$ cat src/rtl/async_fifo_stream_reader.sv
// Read-side adapter for async_fifo: turns the registered rd_en/empty/rd_data pull
// interface into a valid/ready stream through a small credit-controlled buffer.
module async_fifo_stream_reader #(
    parameter int DATA_WIDTH = 8,
    parameter int BUF_DEPTH  = 4,
    parameter int CNT_WIDTH  = 32
) (
    input  logic                  clk,
    input  logic                  rst,
    input  logic                  fifo_empty,
    output logic                  fifo_rd_en,
    input  logic [DATA_WIDTH-1:0] fifo_rd_data,
    output logic                  m_valid,
    input  logic                  m_ready,
    output logic [DATA_WIDTH-1:0] m_data,
    output logic [CNT_WIDTH-1:0]  words_out,
    output logic [CNT_WIDTH-1:0]  starve_cycles
);

    localparam int PTR_W = $clog2(BUF_DEPTH);
    localparam int OCC_W = $clog2(BUF_DEPTH + 1);

    logic [DATA_WIDTH-1:0] r_buf [BUF_DEPTH];
    logic [OCC_W-1:0]      r_occ;
    logic                  r_inflight;
    logic [PTR_W-1:0]      r_wr_ptr;
    logic [PTR_W-1:0]      r_rd_ptr;
    logic [CNT_WIDTH-1:0]  r_words_out;
    logic [CNT_WIDTH-1:0]  r_starve;

    logic [OCC_W:0]        w_pending;
    logic                  w_credit;
    logic                  w_capture;
    logic                  w_pop;

    // Credits come from registered state only: a same-cycle pop never frees one,
    // which keeps m_ready out of the fifo_rd_en path.
    assign w_pending  = {1'b0, r_occ} + (OCC_W + 1)'(r_inflight);
    assign w_credit   = w_pending < (OCC_W + 1)'(BUF_DEPTH);
    assign fifo_rd_en = !rst && !fifo_empty && w_credit;

    assign w_capture     = r_inflight;
    assign m_valid       = (r_occ != '0);
    assign w_pop         = m_valid && m_ready;
    assign m_data        = r_buf[r_rd_ptr];
    assign words_out     = r_words_out;
    assign starve_cycles = r_starve;

    // NOTE: sequential state uses non-blocking assignments so every register
    // samples the pre-edge values regardless of statement order.
    always_ff @(posedge clk or posedge rst) begin
        if (rst) begin
            r_occ       <= '0;
            r_inflight  <= 1'b0;
            r_wr_ptr    <= '0;
            r_rd_ptr    <= '0;
            r_words_out <= '0;
            r_starve    <= '0;
        end else begin
            r_inflight <= fifo_rd_en;

            if (w_capture) begin
                r_wr_ptr <= r_wr_ptr + 1'b1;
            end

            if (w_pop) begin
                r_rd_ptr    <= r_rd_ptr + 1'b1;
                r_words_out <= r_words_out + 1'b1;
            end

            case ({w_capture, w_pop})
                2'b10:   r_occ <= r_occ + 1'b1;
                2'b01:   r_occ <= r_occ - 1'b1;
                default: r_occ <= r_occ;
            endcase

            if (m_ready && !m_valid && (r_starve != '1)) begin
                r_starve <= r_starve + 1'b1;
            end
        end
    end

    // NOTE: the buffer is reset because m_data reads straight from it and must
    // be 0 out of reset; it is only BUF_DEPTH words, so the cost is small.
    always_ff @(posedge clk or posedge rst) begin
        if (rst) begin
            for (int i = 0; i < BUF_DEPTH; i++) begin
                r_buf[i] <= '0;
            end
        end else if (w_capture) begin
            r_buf[r_wr_ptr] <= fifo_rd_data;
        end
    end

endmodule

$ cat config.mk
export PLATFORM = asap7
export DESIGN_NAME = async_fifo_stream_reader
export DESIGN_NICKNAME = d
export VERILOG_FILES = /design/src/rtl/async_fifo_stream_reader.sv
export SDC_FILE = /design/constraint.sdc
export NUM_CORES = 1
export LEC_CHECK = 0
export ABC_AREA = 1
export BUFFER_PORTS_ARGS = -buffer_cell BUFx2_ASAP7_75t_R
export CORE_MARGIN = 2
export CORE_UTILIZATION = 40
export CORNER = BC
export CTS_CLUSTER_DIAMETER = 15
export CTS_CLUSTER_SIZE = 24
export DETAILED_ROUTE_END_ITERATION = 10
export GPL_TIMING_DRIVEN = 0
export PLACE_DENSITY_LB_ADDON = 0.15
export SYNTH_ARGS = -nofsm -noshare
export SYNTH_HDL_FRONTEND = slang
export SYNTH_SLANG_ARGS = --single-unit
$ cat constraint.sdc
# times in ps, capacitances in fF
create_clock -name clk -period 260 [get_ports clk]
set_input_delay 52 -clock clk [delete_from_list [all_inputs] [get_ports clk]]
set_output_delay 52 -clock clk [all_outputs]
set_load 5 [all_outputs]
==> impl_metrics.toml, run 1 <==
[final_layout]
multi_input_area_sq_um = 51.48
synthToLayoutAreaGrowth_pct = 17.82
regArea_sq_um = 39.42
nets = 943
fillers = 1341
postLayoutCellArea_sq_um = 113.6
drive_gt1_frac = 0.2190
antennaDiodeCount = 0

[placement]
dp_hpwl_mm = 1.589
placed_cell_area_sq_um = 111.0
io_buffers = 85
place_ws_ps = 15.75
place_congestion = 0.5570

[yosys]
synthCells = 727
yosysMostFrequentCell = "NOR2x1"
synth.distinct_cells = 25
synth_largest_area_cell = "DFFASRHQNx1"
seq_area_frac_synth = 0.4090
synth_seq_cells = 104
synth_area_leaders = "DFFASRHQNx1 41%, NOR2x1 14%, NAND2x1 12%"
avgSynthCellArea_sq_um = 0.1326
synth_top_cell_area_share = 0.4090
synth_commonest_cells = "152 x NOR2x1, 127 x NAND2x1, 104 x DFFASRHQNx1"
ys_warn_count = 1
synthFlopType = "DFFASRHQNx1"
synthArstFlopShare = 1.000
mappedNetlistArea_sq_um = 96.40

[sta]
timing_worst_slew_pin_value_ps = 101.0
drv_slew = 0
setup_viol = 0
hold_viol_final = 0
maxSlewHeadroom = 0.6845
fmax_ghz = 3.988
worst_slack_ps = 9.233
fin_skew_ps = 4.940
rsz0062_at_grt = "false"
fin_crit_sh = 0.9645
period_minus_slack_ps = 250.8

[run]
drv_cap = 0

[drt]
vias = 6468
drtIter0Drc = 124
wl_per_cell_microns = 1.940
vias_per_cell = 6.172
detail_route.first_pass.iterations = 4
totalWireLength_mm = 2.033
wl_m3_microns = 943
detail-route-antenna-nets = 0
wl_m4_microns = 165
routedLengthm2_microns = 866
drcViolationCount = 0

[cts]
cts_buffers = 9
cts_max_level = 3
insertion_delay_ps = 51
clkSlewWorstSetupHoldPaths_ps = 25
cts_tree = "built"
cts_root_buffer = "BUFx4"
cts_hold_buf = 0
clockBufferDepth = 2
clock_sinks = 104

[setup_path]
critPathMaxStageDelay_ps = 50
cpMostUsedCell = "AO21x1"
crit_type = "flip-flop to output pin"
required_ps = 208
critPathMaxFanout = 16
critPathSlowestCell = "DFFASRHQNx1"
critPathArrivalTime_ps = 199
r2r_cells = 7
startpoint_type = "flip-flop"
cp_cell_sequence = "BUFx3, AO21x1, AO21x1, NAND2x1, BUFx2"
r2r_slack_ps = 12
endpoint_kind = "output pin"

[global_route]
grt_pass1_wl_mm = 3.160
grt_pass1_vias = 5895
grt_max_degree = 42
grt_usage = 0.06450
grt_overflow = 0

[hold_path]
holdCritPathClass = "primary input to flip-flop"
hold_depth = 2

[floorplan]
initial_core_util = 0.4128
coreArea_sq_um = 233.5
fp.dieW_microns = 19.52
dieArea_sq_um = 381.2
ioPinCount = 86
row_count = 56
die_height_microns = 19.52

[power]
ir_drop_mv = 11.68
p_per_area_nw_per_um2 = 21280
p_leak_nw = 55.68

[status]
outcome = "finished clean"
cells in the final DEF, fill, tap and decap left out, drive strengths merged:
| cell | Yosys | final |
|---|---|---|
| OA22 | 1 | 1 |
| AND2 | 22 | 22 |
| BUF | 16 | 117 |
| TIEHI | 1 | 104 |
| XOR2 | 46 | 46 |
| NOR2 | 154 | 154 |
| OA211 | 1 | 1 |
| AND3 | 9 | 9 |
| INV | 97 | 100 |
| OR2 | 3 | 3 |
| AND4 | 1 | 1 |
| OAI21 | 29 | 29 |
| OA21 | 4 | 4 |
| NAND3 | 11 | 11 |
| CKINVDC | 0 | 2 |
| XNOR2 | 1 | 1 |
| AOI21 | 18 | 18 |
| AO21 | 66 | 66 |
| AND5 | 1 | 1 |
| AOI22 | 2 | 2 |
| DFFASRHQN | 104 | 104 |
| NOR3 | 12 | 12 |
| NAND2 | 128 | 128 |
layer usage:
metal  part of all wire  up-vias  GRT usage
M7                    0        -          0
M6                    0        0          0
M3                 0.46      266     0.1188
M4                0.081       61    0.02321
M5                0.029        0    0.01803
M1                    -     2536          -
M2                 0.43     3605     0.1568
sequential cells by signal, indices dropped and copies added (netlist names):
name           flops
r_buf             32
r_inflight         1
r_occ              3
r_rd_ptr           2
r_wr_ptr           2
starve_cycles     32
words_out         32
power breakdown:
group	switching, mW	total (mW)	internal, mW
clock	0.230	0.363	0.133
sequential	0.156	0.866	0.710
combinational	0.685	1.19	0.504
critical path: cells and delay by family (launching register included):
kind	cells	cell delay, ps
buffers and inverters	2	48
DFF	1	50
AOI/OAI and AO/OA	2	37
and+or+nand+nor	1	10
path summary, 6_finish.rpt:
check,to,start
min in group asynchronous,words_out[2],rst
worst max register to register,starve_cycles[18],starve_cycles[0]
worst min-delay path,r_buf[0],fifo_rd_data[0]
worst min register to register,starve_cycles[31],starve_cycles[31]
max in group asynchronous,starve_cycles[28],rst
worst max-delay path,m_data[4],r_rd_ptr[1]
cell families after synthesis:
family	after synthesis	synth area share
other	1	0.0004537
buffers and inverters	113	0.05656
AND/OR/NAND/NOR	341	0.3291
AO/OA/AOI/OAI	121	0.1267
XOR/XNOR	47	0.07819
flip-flops	104	0.4090
per-stage QoR:
step                instances  total power [mW]  hold WS (ps)  TNS, ps  utilization
finish                   1048             2.417         14.53        0       0.4864
global route             1048             2.509         11.50        0       0.4864
CTS                      1045             2.422         12.73        0       0.4851
detailed placement       1029             2.063         42.30        0       0.4755
global placement         1027             2.059         41.77    -5925       0.4727
floorplan                 830             1.838         39.70        0            -
timing repair:
action	CTS	global route
setup endpoints to repair	8	1
gates resized for setup	2	1
setup buffers	1	3
layout make-up:
| cell class | count | area share |
|---|---|---|
| tie cells | 104 | 0.04005 |
| plain buffers | 15 | 0.01040 |
| clock buffers | 11 | 0.01078 |
| clock inverters | 5 | 0.008729 |
| well taps | 112 | 0.02875 |
| repair buffers | 91 | 0.06329 |
| multi-input cells | 509 | 0.4533 |
| inverters | 97 | 0.03761 |
| flip-flops and latches | 104 | 0.3471 |
No activity file was read; power rests on OpenSTA's default activity.
==> run 2, diff against run 1 <==
--- a/config.mk
+++ b/config.mk
@@ -8,9 +8,9 @@
 export ABC_AREA = 1
 export BUFFER_PORTS_ARGS = -buffer_cell BUFx2_ASAP7_75t_R
 export CORE_MARGIN = 2
-export CORE_UTILIZATION = 40
+export CORE_UTILIZATION = 30
 export CORNER = BC
-export CTS_CLUSTER_DIAMETER = 15
+export CTS_CLUSTER_DIAMETER = 5
 export CTS_CLUSTER_SIZE = 24
 export DETAILED_ROUTE_END_ITERATION = 10
 export GPL_TIMING_DRIVEN = 0
@@ -18,3 +18,4 @@
 export SYNTH_ARGS = -nofsm -noshare
 export SYNTH_HDL_FRONTEND = slang
 export SYNTH_SLANG_ARGS = --single-unit
+export TNS_END_PERCENT = 50
==> run 2 against run 1 <==
  * Via count down 0.51%
  * Largest power group unchanged
  * Global-route usage down 0.77 points
  * Sequential cell count unchanged
  * Highest routed layer unchanged
==> impl_metrics.toml, run 2 (synthesized netlist as in run 1, its figures left out) <==
[setup_path]
critPathMaxFanout = 7
critPathArrivalTime_ps = 198
endpoint_kind = "output pin"
startpoint_type = "flip-flop"
r2r_cells = 7
crit_type = "flip-flop to output pin"
required_ps = 208

[sta]
hold_ws_ps = 13.13
rsz0062_at_grt = "true"
setup-tns-final_ps = 0
maxSlewHeadroom = 0.5833
drv_slew = 0
fmax_ghz = 3.996
hold_viol_final = 0
worst_slack_ps = 9.728
fin_skew_ps = 5.266
timing_worst_slew_pin_value_ps = 133.3
fin_crit_sh = 0.9626
setup_viol = 0
period_minus_slack_ps = 250.3

[run]
drv_cap = 0

[final_layout]
stdcell_count = 1066
postLayoutCellArea_sq_um = 114.4
final_util = 0.3647
fillers = 1668
final_common_cell = "NOR2x1"
antennaDiodeCount = 0
synthToLayoutAreaGrowth_pct = 18.68
nets = 943
final_cell_mix = "152 x NOR2x1, 127 x NAND2x1, 104 x DFFASRHQNx1, 104 x TIEHIx1, 95 x INVx1"
drive_gt1_frac = 0.2190

[global_route]
grt_pass1_wl_mm = 3.414
grt_overflow = 0
grt_usage = 0.05680
grt_pass1_vias = 6056
grt_max_degree = 56

[placement]
dp_hpwl_mm = 1.722
placed_cell_area_sq_um = 111.2
place_congestion = 0.5510
dp.cells = 1046
place_ws_ps = 9.780
io_buffers = 85

[cts]
clkSlewWorstSetupHoldPaths_ps = 26
clockBufferDepth = 2
cts_buffers = 9
clock_sinks = 104
cts_max_level = 3
cts_root_buffer = "BUFx4"
cts_tree = "built"
insertion_delay_ps = 54

[power]
p_per_area_nw_per_um2 = 21390
ir_drop_mv = 4.515
power_mw = 2.448
p_leak_nw = 55.64

[floorplan]
row_count = 65
initial_core_util = 0.3073
die_height_microns = 21.93
ioPinCount = 86
fp.dieW_microns = 21.93
dieArea_sq_um = 480.7
coreArea_sq_um = 313.7

[drt]
totalWireLength_mm = 2.232
drcViolationCount = 0
vias_per_cell = 6.037
detail-route-antenna-nets = 0
detail_route.first_pass.iterations = 4
wl_per_cell_microns = 2.094
drtIter0Drc = 130
vias = 6435

[status]
outcome = "finished clean"

[hold_path]
hold_depth = 2
holdCritPathClass = "primary input to flip-flop"
run 2: cell count changes in the layout (fill, tap and decap cells not counted):
cell / change
BUFx2: -8
BUFx3: +7
BUFx6f: +2
INVx3: +2
BUFx12: -1
BUFx16f: -1
CKINVDCx5p33: +1
CKINVDCx8: +1
INVx2: -1
INVx4: -1
INVx5: -1
run 2: power by group:
part | internal [mW] | switching, mW | total [mW] | leakage, nW
clock | 0.113 | 0.242 | 0.355 | 1.32
combinational | 0.530 | 0.697 | 1.23 | 42.9
sequential | 0.710 | 0.156 | 0.866 | 11.5
run 2: routing by layer:
layer	track usage	wire, microns	vias to the layer above
M6	0	0	0
M7	0	0	-
M3	0.1072	1041	201
M1	-	-	2536
M4	0.02219	158	60
M5	0.01220	54	0
M2	0.1355	978	3638
run 2: final cells by class:
class	instances	area, sq um	area share
Tie cell	104	4.549	0.03976
Clock inverter	6	1.516	0.01325
Inverter	97	4.287	0.03747
Tap cell	130	3.791	0.03313
Timing Repair Buffer	90	7.042	0.06155
Multi-Input combinational cell	509	51.48	0.4500
Clock buffer	10	0.9914	0.008666
Sequential cell	104	39.42	0.3446
Buffer	16	1.327	0.01160
run 2: repair_timing:
action                                  4_1_cts  5_1_grt
endpoints found under the setup margin        8        8
hold buffers                                  0        0
resized for setup                             4       12
setup buffers                                 4        0
hold endpoints to repair                      0        0
pin swaps                                     0        1
run 2: final timing paths:
path / startpoint / to / slack (ps)
worst max register to register: starve_cycles[0] / starve_cycles[23] / 13
min in group asynchronous: rst / words_out[31] / 18
worst max-delay path: r_rd_ptr[1] / m_data[3] / 10
worst min register to register: starve_cycles[31] / starve_cycles[31] / 43
max in group asynchronous: rst / starve_cycles[25] / 160
worst min-delay path: fifo_rd_data[4] / r_buf[12] / 13
run 2: critical path, stage by stage (launching register included):
cell	delay, ps
DFFASRHQNx1	46
BUFx3	16
INVx2	7
BUFx6f	15
AO21x1	16
AO21x1	18
NAND2x1	9
BUFx3	17
==> run 3, diff against run 2 <==
--- a/config.mk
+++ b/config.mk
@@ -13,7 +13,6 @@
 export CTS_CLUSTER_DIAMETER = 5
 export CTS_CLUSTER_SIZE = 24
 export DETAILED_ROUTE_END_ITERATION = 10
-export GPL_TIMING_DRIVEN = 0
 export PLACE_DENSITY_LB_ADDON = 0.15
 export SYNTH_ARGS = -nofsm -noshare
 export SYNTH_HDL_FRONTEND = slang
==> run 3 against run 2 <==
  * Via count is 0.20% higher
  * First-iteration DRC count decreased by 22%
  * Maximum frequency up 0.79%
  * Clock skew hardly changed
  * Design area fell by 0.96%
  * Register-to-register slack improved by 11 ps
  * Die area stayed put
  * Setup slack improved by 2.0 ps
  * Sequential cell count is the same
  * Combinational power fell by 3%
  * Clock power rose by 3%
  * Sequential share of layout area increased by 0.33 points
  * Critical path type unchanged
  * Largest power group unchanged
  * Highest routed layer unchanged
==> impl_metrics.toml, run 3 (synthesized netlist as in run 1, its figures left out) <==
[status]
outcome = "finished clean"

[final_layout]
fillers = 1631
stdcell_count = 1060
multi_input_area_sq_um = 51.48
regArea_sq_um = 39.42
final_cell_mix = "152 x NOR2x1, 127 x NAND2x1, 104 x DFFASRHQNx1, 104 x TIEHIx1, 95 x INVx1"
postLayoutCellArea_sq_um = 113.3
nets = 937
final_common_cell = "NOR2x1"
drive_gt1_frac = 0.2140
antennaDiodeCount = 0
synthToLayoutAreaGrowth_pct = 17.54
final_util = 0.3612

[power]
power_mw = 2.422
ir_drop_mv = 4.618
p_leak_nw = 55.18
p_per_area_nw_per_um2 = 21380

[global_route]
grt_pass1_vias = 6147
grt_pass1_wl_mm = 3.420
grt_usage = 0.05611
grt_overflow = 0
grt_max_degree = 33

[cts]
clock_sinks = 104
cts_hold_buf = 0
cts_max_level = 3
cts_root_buffer = "BUFx4"
insertion_delay_ps = 53
cts_buffers = 9
clkSlewWorstSetupHoldPaths_ps = 26
clockBufferDepth = 2
cts_tree = "built"

[sta]
fmax_ghz = 4.027
setup-tns-final_ps = 0
rsz0062_at_grt = "false"
setup_viol = 0
worst_slack_ps = 11.70
timing_worst_slew_pin_value_ps = 133.1
hold_viol_final = 0
drv_slew = 0
maxSlewHeadroom = 0.5840
hold_ws_ps = 13.19
period_minus_slack_ps = 248.3
fin_skew_ps = 5.229
fin_crit_sh = 0.9550

[setup_path]
critPathSlowestCell = "DFFASRHQNx1"
cpMostUsedCell = "AO21x1"
required_ps = 208
critPathMaxStageDelay_ps = 54
crit_cells = 5
critPathArrivalTime_ps = 196
r2r_cells = 7
crit_type = "flip-flop to output pin"
crit_family = "flip-flops"
cp_cell_sequence = "BUFx6f, AO21x1, AO21x1, NAND2x1, BUFx2"
critPathMaxFanout = 16
startpoint_type = "flip-flop"
crit_buf_inv = 2
endpoint_kind = "output pin"

[placement]
dp_hpwl_mm = 1.698
dp.cells = 1041
place_congestion = 0.5423
place_ws_ps = 25.70
io_buffers = 85
placed_cell_area_sq_um = 111.0

[run]
drv_cap = 0

[drt]
detail-route-antenna-nets = 0
drtIter0Drc = 101
totalWireLength_mm = 2.182
wl_per_cell_microns = 2.058
detail_route.first_pass.iterations = 4
vias_per_cell = 6.083
drcViolationCount = 0
vias = 6448

[floorplan]
dieArea_sq_um = 480.7
ioPinCount = 86
die_height_microns = 21.93
fp.dieW_microns = 21.93
row_count = 65
coreArea_sq_um = 313.7
initial_core_util = 0.3073

[hold_path]
holdCritPathClass = "primary input to flip-flop"
hold_depth = 2
run 3: area by class of cell:
| type | count | share of cell area |
|---|---|---|
| clock buffers | 11 | 0.01081 |
| clock inverters | 5 | 0.006691 |
| inverters | 97 | 0.03783 |
| multi-input cells | 509 | 0.4543 |
| flip-flops and latches | 104 | 0.3479 |
| well taps | 130 | 0.03345 |
| tie cells | 104 | 0.04014 |
| repair buffers | 100 | 0.06884 |
run 3: final timing paths:
check / end / slack (ps) / from
min: r_buf[5] / 13 / fifo_rd_data[5]
max: m_data[3] / 12 / r_rd_ptr[1]
max in group asynchronous: starve_cycles[8] / 158 / rst
min in group asynchronous: words_out[2] / 25 / rst
max reg2reg: words_out[25] / 24 / r_occ[2]
min reg2reg: starve_cycles[31] / 43 / starve_cycles[31]
run 3: routing by layer:
metal  routed length [microns]  GRT usage  vias up  share of wire
M1                           -          -     2524              -
M2                         996     0.1345     3656           0.46
M3                         985     0.1059      211           0.45
M4                         140    0.01969       57          0.064
M5                          60    0.01370        0          0.027
M6                           0          0        0              0
M7                           0          0        -              0
run 3: where the power goes:
part / total [mW] / switching, mW / internal [mW]
combinational: 1.19 / 0.684 / 0.506
clock: 0.366 / 0.233 / 0.133
sequential: 0.866 / 0.156 / 0.710
run 3: timing repair:
item	CTS	global route
setup buffers	0	3
pin swaps	0	0
resized for setup	1	4
endpoints found under the setup margin	8	5
